`src/rtl/RISCV_PKG.sv`:
```
// Shared types and constants for the instruction fetch path.
package RISCV_PKG;

   localparam int unsigned FETCH_DEPTH = 2;

   typedef enum logic {
      IDLE = 1'b0,
      REQ  = 1'b1
   } fetch_state_t;

   typedef struct packed {
      logic [31:0] PC;
      logic [31:0] Instr;
   } fetch_entry_t;

endpackage

```
`src/rtl/fetch_fifo.sv`:
```
// DEPTH-entry buffer of fetched {PC, Instr} pairs, decode side pops from the head.
module fetch_fifo
   import RISCV_PKG::*;
#(
   parameter int unsigned DEPTH = FETCH_DEPTH
) (
   input  logic                     i_clk,
   input  logic                     i_rst,
   input  logic                     i_flush,
   input  logic                     i_push,
   input  fetch_entry_t             i_push_data,
   input  logic                     i_pop,
   output fetch_entry_t             o_head,
   output logic [$clog2(DEPTH):0]   o_count
);

   localparam int unsigned AW = $clog2(DEPTH);
   localparam int unsigned CW = AW + 1;

   fetch_entry_t  r_mem [DEPTH];
   logic [AW-1:0] r_wr_ptr;
   logic [AW-1:0] r_rd_ptr;
   logic [CW-1:0] r_count;
   logic          w_push;
   logic          w_pop;

   // Caller never pushes when full (credit scheme); pops on empty are ignored.
   assign w_push = i_push;
   assign w_pop  = i_pop && (r_count != '0);

   // Pointer and occupancy tracking; flush empties the buffer in one cycle.
   always_ff @(posedge i_clk or posedge i_rst) begin
      if (i_rst) begin
         r_wr_ptr <= '0;
         r_rd_ptr <= '0;
         r_count  <= '0;
      end else if (i_flush) begin
         r_wr_ptr <= '0;
         r_rd_ptr <= '0;
         r_count  <= '0;
      end else begin
         if (w_push) r_wr_ptr <= r_wr_ptr + AW'(1);
         if (w_pop)  r_rd_ptr <= r_rd_ptr + AW'(1);
         case ({w_push, w_pop})
            2'b10:   r_count <= r_count + CW'(1);
            2'b01:   r_count <= r_count - CW'(1);
            default: r_count <= r_count;
         endcase
      end
   end

   // Entry storage; contents are only observed while the slot is occupied.
   always_ff @(posedge i_clk) begin
      if (w_push && !i_flush) r_mem[r_wr_ptr] <= i_push_data;
   end

   assign o_head  = r_mem[r_rd_ptr];
   assign o_count = r_count;

endmodule

```
`src/rtl/fetch_unit.sv`:
```
// Instruction fetch: accepts PCs, issues memory requests, matches in-order
// responses to their PCs and buffers the results for decode.
module fetch_unit
   import RISCV_PKG::*;
#(
   parameter int unsigned DEPTH = FETCH_DEPTH
) (
   input  logic        CLK,
   input  logic        Reset,
   input  logic [31:0] PC,
   input  logic        PCValid,
   output logic        PCReady,
   input  logic        Flush,
   output logic        IMemReq,
   output logic [31:0] IMemAddr,
   input  logic        IMemGnt,
   input  logic        IMemRValid,
   input  logic [31:0] IMemRData,
   output logic        InstrValid,
   input  logic        InstrReady,
   output logic [31:0] Instr,
   output logic [31:0] InstrPC
);

   localparam int unsigned AW = $clog2(DEPTH);
   localparam int unsigned CW = AW + 1;

   fetch_state_t  r_state;
   logic          r_imem_req;
   logic [31:0]   r_imem_addr;
   logic [CW-1:0] r_inflight;
   logic [CW-1:0] r_drop_cnt;
   logic [31:0]   r_pend [DEPTH];
   logic [AW-1:0] r_pend_wr;
   logic [AW-1:0] r_pend_rd;

   logic [CW-1:0] w_fifo_count;
   logic [CW-1:0] w_credits;
   logic [CW-1:0] w_inflight_next;
   logic          w_pc_fire;
   logic          w_grant;
   logic          w_resp;
   logic          w_drop;
   logic          w_fifo_push;
   logic          w_fifo_pop;
   fetch_entry_t  w_push_entry;
   fetch_entry_t  w_head;

   // Every accepted PC reserves one slot until it leaves the buffer, so the
   // buffer can never overflow.
   assign w_credits = CW'(DEPTH) - w_fifo_count - r_inflight;
   assign PCReady   = !Reset && (r_state == IDLE) && !Flush && (w_credits != '0);
   assign w_pc_fire = PCValid && PCReady;

   assign w_grant = (r_state == REQ) && IMemGnt;
   // Responses with nothing outstanding (e.g. stale after reset) are ignored.
   assign w_resp  = IMemRValid && (r_inflight != '0);
   assign w_drop  = w_resp && ((r_drop_cnt != '0) || Flush);
   assign w_fifo_push = w_resp && !w_drop;
   assign w_fifo_pop  = InstrValid && InstrReady;

   assign w_inflight_next = r_inflight + CW'(w_grant) - CW'(w_resp);

   // Pair the oldest outstanding PC with the returning data.
   always_comb begin
      w_push_entry       = '0;
      w_push_entry.PC    = r_pend[r_pend_rd];
      w_push_entry.Instr = IMemRData;
   end

   // Request FSM: hold address/request until granted or withdrawn by flush.
   always_ff @(posedge CLK or posedge Reset) begin
      if (Reset) begin
         r_state     <= IDLE;
         r_imem_req  <= 1'b0;
         r_imem_addr <= '0;
      end else begin
         case (r_state)
            IDLE: begin
               if (w_pc_fire) begin
                  r_imem_addr <= PC;
                  r_imem_req  <= 1'b1;
                  r_state     <= REQ;
               end
            end
            REQ: begin
               if (IMemGnt || Flush) begin
                  r_imem_req <= 1'b0;
                  r_state    <= IDLE;
               end
            end
            default: begin
               r_imem_req <= 1'b0;
               r_state    <= IDLE;
            end
         endcase
      end
   end

   // Outstanding-fetch accounting; on flush every fetch still outstanding
   // after this cycle (including a same-cycle grant) becomes a drop.
   always_ff @(posedge CLK or posedge Reset) begin
      if (Reset) begin
         r_inflight <= '0;
         r_drop_cnt <= '0;
         r_pend_wr  <= '0;
         r_pend_rd  <= '0;
      end else begin
         r_inflight <= w_inflight_next;
         if (Flush) begin
            r_drop_cnt <= w_inflight_next;
         end else if (w_resp && (r_drop_cnt != '0)) begin
            r_drop_cnt <= r_drop_cnt - CW'(1);
         end
         if (w_grant) r_pend_wr <= r_pend_wr + AW'(1);
         if (w_resp)  r_pend_rd <= r_pend_rd + AW'(1);
      end
   end

   // Pending-PC storage, written with the granted address.
   always_ff @(posedge CLK) begin
      if (w_grant) r_pend[r_pend_wr] <= r_imem_addr;
   end

   fetch_fifo #(.DEPTH(DEPTH)) u_fifo (
      .i_clk       (CLK),
      .i_rst       (Reset),
      .i_flush     (Flush),
      .i_push      (w_fifo_push),
      .i_push_data (w_push_entry),
      .i_pop       (w_fifo_pop),
      .o_head      (w_head),
      .o_count     (w_fifo_count)
   );

   assign IMemReq    = r_imem_req;
   assign IMemAddr   = r_imem_addr;
   assign InstrValid = (w_fifo_count != '0);
   assign Instr      = InstrValid ? w_head.Instr : '0;
   assign InstrPC    = InstrValid ? w_head.PC    : '0;

endmodule

```
`config.mk`:
```
export PLATFORM = ihp-sg13g2
export DESIGN_NAME = fetch_unit
export DESIGN_NICKNAME = d
export VERILOG_FILES = /design/src/rtl/RISCV_PKG.sv /design/src/rtl/fetch_fifo.sv /design/src/rtl/fetch_unit.sv
export SDC_FILE = /design/constraint.sdc
export NUM_CORES = 1
export LEC_CHECK = 0
export BUFFER_PORTS_ARGS = -buffer_cell sg13g2_buf_2
export CAP_MARGIN = 0
export CELL_PAD_IN_SITES_DETAIL_PLACEMENT = 0
export CELL_PAD_IN_SITES_GLOBAL_PLACEMENT = 1
export CORE_UTILIZATION = 30
export DETAILED_ROUTE_END_ITERATION = 10
export GPL_ROUTABILITY_DRIVEN = 1
export PLACE_DENSITY_LB_ADDON = 0.05
export SETUP_SLACK_MARGIN = 0.05
export SLEW_MARGIN = 25
export SYNTH_ARGS = -nofsm -noshare
export SYNTH_HDL_FRONTEND = slang
export SYNTH_SLANG_ARGS = --single-unit
export TNS_END_PERCENT = 1
```
`constraint.sdc`:
```
create_clock -name CLK -period 1.2 [get_ports CLK]
set_input_delay 0.12 -clock CLK [delete_from_list [all_inputs] [get_ports CLK]]
set_output_delay 0.12 -clock CLK [all_outputs]
set_load 0.005 [all_outputs]
```
## Word level (Yosys, flattened, before mapping)

Memories as Yosys holds them, arrays and structs flattened.
Cells that the tools add are included.

- Reductions and logical operators: 27
- Mux-type cells: 20
- Add/sub/neg operators: 11
- Eq/ne operators: 4
- Bitwise logic cells: 1

Operators with widths:

| cell | count |
|---|---|
| $mux W32 | 2 |
| $reduce_bool A2 Y1 | 7 |
| $logic_and A1 B1 Y1 | 12 |
| $mux W1 | 12 |
| $mux W2 | 3 |
| $add A1 B1 Y1 const B | 4 |
| $pmux W1 S2 | 2 |
| $pmux W2 S2 | 1 |
| $reduce_and A2 Y1 | 2 |
| $sub A2 B1 Y2 const B | 2 |
| $logic_not A1 Y1 | 3 |
| $reduce_bool A3 Y1 | 1 |
| $add A2 B1 Y2 | 1 |
| $add A2 B1 Y2 const B | 1 |
| $eq A2 B1 Y1 const B | 1 |
| $eq A2 B2 Y1 const B | 1 |
| $logic_or A1 B1 Y1 | 2 |
| $ne A2 B1 Y1 const B | 1 |
| $ne A2 B2 Y1 const B | 1 |
| $sub A2 B1 Y2 | 1 |
| $sub A2 B2 Y2 | 1 |
| $sub A2 B2 Y2 const A | 1 |
| $not A1 Y1 | 1 |

- Output and inout port bits: 99
- Register bits after elaboration: 44
- Memories kept: 2
- Memory bits (writable): 192

Memory list:

| memory | depth | bits a word | rd ports | clocked after Yosys merged registers in | write ports | RTL line | source |
|---|---|---|---|---|---|---|---|
| u_fifo.r_mem | 2 | 64 | 1 | 0 | 1 | fetch_fifo.sv:20 | `fetch_entry_t r_mem [DEPTH];` |
| r_pend | 2 | 32 | 1 | 0 | 1 | fetch_unit.sv:33 | `logic [31:0] r_pend [DEPTH];` |

## Depth between registers and ports, before layout

Gate-level depths: netlist of run 1.

- Word-level depth: 8
- Depth in mapped cells: 8
- Gate-level depth less buffers: 5

## Hierarchy

Synthesis of run 1 repeated with hierarchy kept, for this count alone.

- Cells, all modules: 727
- Area total of the unflattened synthesis: 19613.7 um^2

Modules (own cells, without submodules):

| module | area an instance (um^2) | seq. area each (um^2) | cells each | instances |
|---|---|---|---|---|
| fetch_fifo | 10799.3 | 6466.5 | 366 | 1 |
| fetch_unit | 8814.4 | 5094.8 | 361 | 1 |

## Worst setup path after synthesis of run 1

No wires, ideal clock.

- Path kind: register -> register
- Start: reg r_inflight[0]
- End: mem u_fifo.r_mem[0][32] (netlist bit)
- Period minus slack after synthesis: 1162 ps
- Setup slack: 38 ps
- Buffers on the path: 4
- Data arrival time: 1040 ps
- Cell stages (with the launch flop): 9
- Library setup time: 122 ps
- Data required time: 1078 ps
- Cell sequence: dfrbpq_1 buf_8 o21ai_1 buf_4 or3_2 nor3_2 buf_8 buf_16 mux2_1

- Cells in the longest elaborated chain, start to end: 8

RTL lines:

| item | RTL line | source |
|---|---|---|
| from (decl) | fetch_unit.sv:31 | `logic [CW-1:0] r_inflight;` |
| from (signal assigned) | fetch_unit.sv:109 | `r_inflight <= w_inflight_next;` |
| $reduce_bool A2 Y1 (*) | fetch_unit.sv:57 | `assign w_resp = IMemRValid && (r_inflight != '0);` |
| $logic_and A1 B1 Y1 (*) | fetch_unit.sv:57 |  |
| $logic_and A1 B1 Y1 | fetch_unit.sv:58 | `assign w_drop = w_resp && ((r_drop_cnt != '0) \|\| Flush);` |
| $logic_not A1 Y1 | fetch_unit.sv:59 | `assign w_fifo_push = w_resp && !w_drop;` |
| $logic_and A1 B1 Y1 (*) | fetch_unit.sv:59 |  |
| $logic_and A1 B1 Y1 (*) | fetch_fifo.sv:54 | `if (w_push && !i_flush) r_mem[r_wr_ptr] <= i_push_data;` |
| $mux W1 (*) | fetch_fifo.sv:54 |  |
| $mux W1 (not written as such) (*) | fetch_fifo.sv:54 |  |
| to (decl) | fetch_fifo.sv:20 |  |

Mark *: on every way between the ends. The rest lies on a longest branch, timed or not.

## Worst setup path in the final report of run 1

- Start: reg r_inflight[1]
- End: mem u_fifo.r_mem[0][16] (netlist bit)

Same word-level chain as after synthesis.

==> run_results.csv, run 1 <==
group,metric,value,unit
status,status,"completed",
setup_path,crit_top_cell,"buf_16",
die,taps,0,
setup_path,critPathTopFamily,"simple AND/OR/NAND/NOR gates",
cells_and_area,antennaDiodeCount,0,
routing,vias,6785,
placed_design,gp_congestion,0.5130,
setup_path,path_cells,"o21ai_1 > or3_2 > nor3_2 > buf_2 > buf_16 > buf_16 > mux2_1",
timing,fanout_violations,0,
cts,cts_sinks,236,
placed_design,io_buffers,169,
timing,rsz0062_at_grt,"yes",
grt,antenna_found_initial,0,
routing,finalWirelength,37.05,mm
placed_design,hpwl,28.07,mm
synth,yosysTopAreaCell,"dfrbpq_1",
timing,tightest_slew,0.2448,ns
power_and_ir_drop,pwr_density_cell,1112,nW/um^2
power_and_ir_drop,ir_worst_vdd,14.61,mV
cts,cts_made_buffers,39,
flow_run,maxCapViolCount,0,
timing,finalSetupViolations,0,
setup_path,crit_cells,7,
setup_path,crit_arrival,1.36,ns
grt,grt_max_degree,9,
routing,wl_per_cell,28.06,um
synth,synth_warnings,1,
setup_path,path_class,"flip-flop to flip-flop",
synth,synth_cells,797,
setup_path,rr_worst_depth,7,
placed_design,pre_cts_slack,-0.03948,ns
cells_and_area,layout.cells.most_common_list,"254 x mux2_1, 231 x dfrbpq_1, 192 x tiehi, 189 x buf_2, 67 x nand2_1",
grt,grt_usage,5.801,%
power_and_ir_drop,fin_total_pwr,29.93,mW
timing,relSlewSlack,90.24,%
cells_and_area,final_util,42.49,%
synth,synth.top_cell.area_share,59.45,%
cts,path_clk_slew,0.03,ns
cells_and_area,final_common_cell,"mux2_1",
die,ios,170,
cts,clk_latency,0.29,ns
synth,synth_area_per_cell,24.40,um^2
cts,cts.path.max_buffers,3,
synth,ys_ff_latch,236,
setup_path,r2r_start,"r_inflight[1]",
synth,seq_area_frac_synth,59.45,%
setup_path,cp-start-kind,"flip-flop",
cells_and_area,fin_nets,1390,
setup_path,critical_path_peak_fanout,8,
setup_path,worst-path-buf-inv,3,
setup_path,endpoint,"u_fifo.r_mem[0][16]",
timing,fin_skew,0.007107,ns
die,initial_utilization,30.70,%
setup_path,cp_slowest_cell,"dfrbpq_2",
timing,min_period_over_period,98.79,%
setup_path,crit_path_start,"r_inflight[1]",
routing,drt_pass1_iterations,6,
die,core_area,63350,um^2
routing,drtIter0Drc,157,
setup_path,worstPathRequired,1.37,ns
routing,via_per_inst,5.140,
grt,overflow,0,
synth,netlist-cell-type-count,30,
timing,finalHoldViolCount,0,
hold_path,hp-class,"input port to flip-flop",
timing,finalWorstSetupSlack,0.01451,ns
timing,slew_violations,0,
synth,netlist_top_cells_area,"dfrbpq_1 59%, mux2_1 24%, a21oi_1 3.1%, nand2b_1 3.1%, buf_16 3.0%",
cts,cts_tree,"built",
timing,fin_crit,1.185,ns
grt,grt_first_pass_wirelength,55.84,mm
synth,netlist_area,19450,um^2
die,die_w,289.6,um
setup_path,max_stage_delay,0.19,ns
synth,synth_ff_type,"dfrbpq_1",
die,rows,66,
setup_path,r2r_slack,0.01,ns
cts,cts-root-buf,"buf_8",
routing,antenna_left,0,
cells_and_area,syn2layout_area_growth,38.41,%
setup_path,cp-end-kind,"flip-flop",
power_and_ir_drop,cellLeakagePower,2508,nW
cells_and_area,drive_gt1_share,28.94,%
setup_path,r2r-end,"u_fifo.r_mem[0][16]",
routing,drc,0,
die,die_area,83880,um^2
die,die_h,289.6,um
grt,first_global_vias,7915,
cts,htreeDepth,3,
timing,max_freq,843.5,MHz
## layout make-up
cell class,instances,area (um^2)
Tie cell,192,1393
Inverter,5,29.03
Clock inverter,1,10.89
Multi-Input combinational cell,499,7151
Timing Repair Buffer,346,5100
Sequential cell,236,11570
Clock buffer,41,1664
Fill cell,3732,36430
## where the power goes
group	total, mW	switching [mW]	internal, mW
Clock	6.79	2.37	4.43
Sequential	16.9	1.32	15.6
Combinational	6.20	2.13	4.07
Total	29.9	5.81	24.1
## logic make-up (layout without fill, tap and decap cells)
kind of cell,count (synthesis),count (layout),share of synthesized area (%)
buffers and inverters,61,393,5.355
AOI/OAI and AO/OA,75,75,3.536
DFF,236,236,59.45
and+or+nand+nor,157,157,6.829
muxes,259,259,24.20
xor gates and xnor gates,8,8,0.5971
other,1,192,0.03732
## synthesized netlist by cell type, drive strengths merged (2+ instances only)
cell,instances
nor2,7
dfrbpq,236
and3,3
xnor2,7
inv,5
nand2,69
buf,56
nor2b,3
a21o,2
nand2b,66
mux2,259
a21oi,67
o21ai,6
nor3,3
## worst register-to-register path, delay by kind of cell (launching register included)
| kind | cells | stage delay, ns |
|---|---|---|
| simple gates | 2 | 0.31 |
| compound gates | 1 | 0.10 |
| buf+inv | 3 | 0.31 |
| flops | 1 | 0.19 |
| mux | 1 | 0.15 |
## state kept, by name (all words and copies together) (netlist names)
register and count:
u_fifo.r_rd_ptr 1, u_fifo.r_wr_ptr 1, r_pend_rd 1, r_state 1, r_drop_cnt 2, IMemAddr 32
r_inflight 2, u_fifo.o_count 2, r_pend 64, r_pend_wr 1, u_fifo.r_mem 128, IMemReq 1
## repair_timing
action,in CTS,in global routing
hold buffers,44,6
pin swaps,22,14
hold endpoints to repair,51,9
endpoints found under the setup margin,205,211
gates resized for setup,132,45
setup buffers,10,1
## per-layer routing
| layer | part of all wire [%] | track usage, % | up-vias | routed length (um) |
|---|---|---|---|---|
| Metal5 | 0 | 0 | - | 0 |
| Metal3 | 49 | 10.55 | 14 | 18290 |
| Metal1 | - | - | 3805 | - |
| Metal2 | 50 | 12.80 | 2966 | 18660 |
| Metal4 | 0.25 | 0.02040 | 0 | 94 |
## stage by stage
step | instances | hold slack, ns | area, um^2 | setup TNS, ns
after global placement | 1217 | 0.2984 | 22830 | -0.1614
after floorplan | 988 | 0.2491 | 20830 | 0
after CTS | 1313 | 0.001433 | 26330 | -0.1117
after detailed placement | 1217 | 0.3049 | 22830 | -1.132
final | 1320 | 0.02682 | 26920 | 0
after global routing | 1320 | 0.001503 | 26920 | -4.652
## worst min path at each step
stage	start	endpoint	slack [ns]	cells past startpoint
2_1_floorplan	IMemRData[10]	u_fifo.r_mem[1][10]	0.25	1
3_3_place_gp	r_pend_wr	r_pend_wr	0.30	1
3_5_place_dp	IMemReq	IMemReq	0.30	1
4_1_cts	IMemRData[13]	u_fifo.r_mem[0][13]	0.001	2
5_1_grt	IMemRData[21]	u_fifo.r_mem[0][21]	0.002	2
6_report	Flush	u_fifo.o_count[0]	0.03	2
No activity file was read; power rests on OpenSTA's default activity.
==> inputs of run 2 (changes only) <==
CELL_PAD_IN_SITES_DETAIL_PLACEMENT = 1   (was 0)
==> run_results.csv, run 2 (same netlist as run 1, synthesis figures left out) <==
group,metric,value,unit
status,status,"finished with violations",
status,violations,"setup timing",
timing,relSlewSlack,90.18,%
cts,cts_made_buffers,39,
die,die_area,83880,um^2
grt,grt_max_degree,9,
timing,fanout_violations,0,
timing,tightest_slew,0.2462,ns
grt,grt_usage,5.989,%
die,rows,66,
timing,max_freq,822.0,MHz
routing,vias,6850,
die,die_h,289.6,um
die,ios,170,
cells_and_area,drive_gt1_share,27.53,%
power_and_ir_drop,ir_worst_vdd,15.78,mV
setup_path,critical_path_peak_fanout,8,
routing,drc,0,
timing,holdWs,0.03406,ns
setup_path,crit_arrival,1.10,ns
grt,overflow,0,
placed_design,dp.cells,1217,
power_and_ir_drop,cellLeakagePower,2431,nW
die,taps,0,
timing,finalSetupViolations,24,
cts,cts.path.max_buffers,3,
cells_and_area,seq_area,11570,um^2
grt,first_global_vias,8004,
timing,finalHoldViolCount,0,
routing,drtIter0Drc,199,
timing,slew_violations,0,
die,core_area,63350,um^2
placed_design,io_buffers,169,
grt,grt_first_pass_wirelength,57.59,mm
routing,via_per_inst,5.166,
cts,path_clk_slew,0.03,ns
setup_path,cp-start-kind,"flip-flop",
timing,rsz0062_at_grt,"yes",
routing,antenna_left,0,
placed_design,gp_congestion,0.5130,
setup_path,worstPathRequired,1.08,ns
cts,cts-root-buf,"buf_8",
cells_and_area,regMostFlops,"u_fifo.r_mem",
die,initial_utilization,30.70,%
routing,finalWirelength,38.47,mm
cts,cts_sinks,236,
cells_and_area,syn2layout_area_growth,35.79,%
cells_and_area,final_common_cell,"mux2_1",
cts,htreeDepth,3,
power_and_ir_drop,fin_total_pwr,29.78,mW
cts,clk_latency,0.30,ns
grt,antenna_found_initial,0,
cells_and_area,multi_input_area,7073,um^2
routing,wl_per_cell,29.01,um
placed_design,hpwl,29.06,mm
setup_path,cp-end-kind,"primary output",
timing,finalWorstSetupSlack,-0.01655,ns
power_and_ir_drop,pwr_density_cell,1128,nW/um^2
cells_and_area,layout.cells.most_common_list,"254 x mux2_1, 231 x dfrbpq_1, 194 x buf_2, 192 x tiehi, 69 x nand2_1",
hold_path,hp-class,"input port to flip-flop",
die,die_w,289.6,um
cells_and_area,largest_reg_flops,128,
flow_run,maxCapViolCount,0,
cells_and_area,stdcell_count,1326,
timing,fin_skew,0.007929,ns
cts,cts_tree,"built",
cells_and_area,antennaDiodeCount,0,
setup_path,path_class,"flip-flop to primary output",
timing,min_period_over_period,101.4,%
cells_and_area,fin_nets,1396,
cells_and_area,fillers,4053,
routing,drt_pass1_iterations,4,
timing,fin_crit,1.217,ns
[run 2: final cells by class]
cell class	instances	share of cell area (%)
timing repair buffer	352	17.68
sequential	236	43.81
clock inverter	1	0.04122
inverter	5	0.1099
tie	192	5.277
clock buffer	41	6.300
multi-input combinational	499	26.78
[run 2: what timing repair did]
item	4_1_cts	5_1_grt
setup endpoints to repair	205	222
hold buffers	45	11
setup buffers	6	5
gates resized for setup	57	73
pin swaps	6	8
endpoints found under the hold margin	51	14
[run 2: worst paths after layout]
check                                        from                  end  slack [ns]  cells past startpoint
worst max-delay path            u_fifo.o_count[1]          InstrPC[12]       -0.02                      7
worst min-delay path                IMemRData[12]  u_fifo.r_mem[0][12]        0.03                      2
worst max register to register      r_inflight[1]  u_fifo.r_mem[0][28]        0.05                      7
worst min register to register            IMemReq              IMemReq        0.31                      1
max in group asynchronous                   Reset            r_pend_wr        0.66                      4
min in group asynchronous                   Reset         IMemAddr[31]        0.13                      2
[run 2: worst max-delay path, stage by stage, from the launching register on]
cell	delay, ns
dfrbpq_2	0.19
buf_8	0.08
nor2_2	0.13
buf_8	0.12
buf_16	0.08
buf_16	0.07
a21oi_2	0.04
buf_2	0.09
[run 2: through the flow]
step	area, um^2	setup TNS [ns]	setup WS (ns)	util, %
floorplan	20830	0	0.03831	-
global placement	22830	-0.1614	-0.04598	36.04
detailed placement	22830	-1.080	-0.04349	36.04
CTS	25600	-1.754	-0.05717	40.41
global route	26410	-6.036	-0.1231	41.69
finish	26410	-0.1737	-0.01655	41.69
[run 2: report_power, final]
group,internal [mW],switching (mW)
Combinational,3.89,2.11
Clock,4.43,2.41
Sequential,15.6,1.32
Total,23.9,5.84
[run 2: routing by layer]
metal	global-route usage [%]	vias to the layer above	routed length, um
Metal1	-	3814	-
Metal2	13.82	3024	20060
Metal3	10.40	12	18300
Metal4	0.04080	0	99
Metal5	0	-	0
==> inputs of run 3 (changes only) <==
--- a/config.mk
+++ b/config.mk
@@ -11,3 +11,3 @@
 export CELL_PAD_IN_SITES_GLOBAL_PLACEMENT = 1
-export CORE_UTILIZATION = 30
+export CORE_UTILIZATION = 43
 export DETAILED_ROUTE_END_ITERATION = 10
--- a/constraint.sdc
+++ b/constraint.sdc
@@ -3,2 +3,2 @@
 set_output_delay 0.12 -clock CLK [all_outputs]
-set_load 0.005 [all_outputs]
+set_load 0.01 [all_outputs]
==> run_results.csv, run 3 (same netlist as run 1, synthesis figures left out) <==
group,metric,value,unit
status,status,"finished with violations",
status,violations,"setup timing",
cts,clk_latency,0.29,ns
setup_path,worstPathRequired,1.08,ns
routing,drt-metal2-wl,19.36,mm
cells_and_area,layout.cells.most_common_list,"254 x mux2_1, 231 x dfrbpq_1, 192 x buf_2, 192 x tiehi, 68 x nand2_1",
cells_and_area,antennaDiodeCount,0,
placed_design,pre_cts_slack,-0.03660,ns
routing,via_per_inst,5.156,
placed_design,io_buffers,169,
timing,fanout_violations,0,
setup_path,critical_path_peak_fanout,8,
cts,cts_made_buffers,39,
timing,rsz0062_at_grt,"yes",
cells_and_area,drive_gt1_share,28.38,%
grt,grt_max_degree,9,
cts,cts_tree,"built",
routing,drtIter0Drc,204,
cts,cts.path.max_buffers,3,
setup_path,crit_arrival,1.09,ns
setup_path,crit_top_cell,"buf_8",
timing,slew_violations,0,
timing,finalHoldViolCount,0,
timing,finalSetupViolations,1,
die,die_area,61340,um^2
power_and_ir_drop,fin_total_pwr,29.93,mW
grt,grt_usage,7.734,%
cells_and_area,fillers,2518,
setup_path,critPathTopFamily,"buffers and inverters",
timing,min_period_over_period,101.2,%
power_and_ir_drop,cellLeakagePower,1243,nW
routing,wl_per_cell,27.96,um
timing,fin_skew,0.006941,ns
power_and_ir_drop,ir_worst_vdd,12.66,mV
cells_and_area,syn2layout_area_growth,34.93,%
cells_and_area,regMostFlops,"u_fifo.r_mem",
timing,finalWorstSetupSlack,-0.01448,ns
die,initial_utilization,44.09,%
flow_run,maxCapViolCount,0,
die,die_h,247.7,um
timing,fin_crit,1.214,ns
cts,path_clk_slew,0.02,ns
routing,drc,0,
placed_design,gp_congestion,0.5147,
routing,drt_pass1_iterations,4,
placed_design,hpwl,27.12,mm
timing,relSlewSlack,88.74,%
setup_path,cp_slowest_cell,"dfrbpq_2",
timing,tightest_slew,0.2824,ns
routing,finalWirelength,36.15,mm
routing,topRoutingLayerUsed,"Metal4",
routing,vias,6667,
grt,first_global_vias,7719,
cells_and_area,final_util,59.49,%
setup_path,cp-start-kind,"flip-flop",
power_and_ir_drop,pwr_density_cell,1141,nW/um^2
setup_path,max_stage_delay,0.21,ns
setup_path,path_cells,"buf_8 > buf_8 > buf_8 > nand2b_1 > a21oi_2 > buf_2",
die,die_w,247.7,um
cts,cts_sinks,236,
routing,antenna_left,0,
cts,htreeDepth,3,
cts,cts-root-buf,"buf_8",
die,taps,0,
timing,max_freq,823.4,MHz
die,ios,170,
routing,route.metal3.wl,16.70,mm
setup_path,path_class,"flip-flop to primary output",
grt,antenna_found_initial,0,
cells_and_area,final_common_cell,"mux2_1",
die,rows,55,
setup_path,worst-path-buf-inv,4,
routing,metal4_length,81,um
cells_and_area,fin_nets,1363,
die,core_area,44110,um^2
grt,grt_first_pass_wirelength,55.39,mm
grt,overflow,0,
setup_path,cp-end-kind,"primary output",
cells_and_area,largest_reg_flops,128,
hold_path,hp-class,"input port to flip-flop",
[run 3: cell count changes in the layout (fill, tap and decap cells not counted), sizes merged]
cell / delta
buf: -16
dlygate4sd3: -17
[run 3: final cells by class]
type | count | area, um^2 | area share (%)
Sequential cell | 236 | 11570 | 44.09
Multi-Input combinational cell | 499 | 7109 | 27.09
Timing Repair Buffer | 319 | 4467 | 17.02
Clock buffer | 41 | 1664 | 6.340
Tie cell | 192 | 1393 | 5.310
Inverter | 5 | 27.22 | 0.1037
Clock inverter | 1 | 10.89 | 0.04149
[run 3: worst paths after layout]
check | from | end | slack (ns) | depth (start not counted)
max | u_fifo.r_rd_ptr | Instr[29] | -0.01 | 6
min | PC[14] | IMemAddr[14] | 0.03 | 2
max reg2reg | r_inflight[0] | u_fifo.r_mem[1][30] | 0.02 | 7
min reg2reg | r_pend_wr | r_pend_wr | 0.31 | 1
max in group asynchronous | Reset | IMemAddr[28] | 0.61 | 4
min in group asynchronous | Reset | r_inflight[1] | 0.28 | 2
[run 3: report_power, final]
group          internal [mW]  switching (mW)  total [mW]
logic                   3.94            2.27        6.21
clock network           4.43            2.30        6.73
registers               15.6            1.37        17.0
[run 3: through the flow]
step / TNS (ns) / hold WS [ns] / cell area, um^2 / instances
2_1_floorplan: 0 / 0.2491 / 20830 / 988
3_3_place_gp: -0.05388 / 0.3003 / 22620 / 1203
3_5_place_dp: -0.3746 / 0.2985 / 22620 / 1203
4_1_cts: -0.1205 / 0.0004512 / 25750 / 1266
5_1_grt: -7.298 / 0.0004918 / 26240 / 1293
6_report: -0.01448 / 0.02628 / 26240 / 1293
[run 3: per-layer routing]
layer	global-route usage, %	vias up
Metal1	-	3755
Metal2	18.09	2896
Metal3	13.28	16
Metal4	0	0
Metal5	0	-
[run 3: worst reg2reg max path: cells and delay by family (launching register included)]
kind | cells | stage delay [ns]
buf+inv | 3 | 0.31
flops | 1 | 0.19
simple gates | 2 | 0.30
compound gates | 1 | 0.09
mux | 1 | 0.16
[run 3: repair_timing]
action / 4_1_cts / 5_1_grt
endpoints found under the setup margin: 196 / 218
endpoints found under the hold margin: 12 / 27
hold buffers: 12 / 27
pin swaps: 31 / 1
gates resized for setup: 154 / 5
setup buffers: 9 / 0
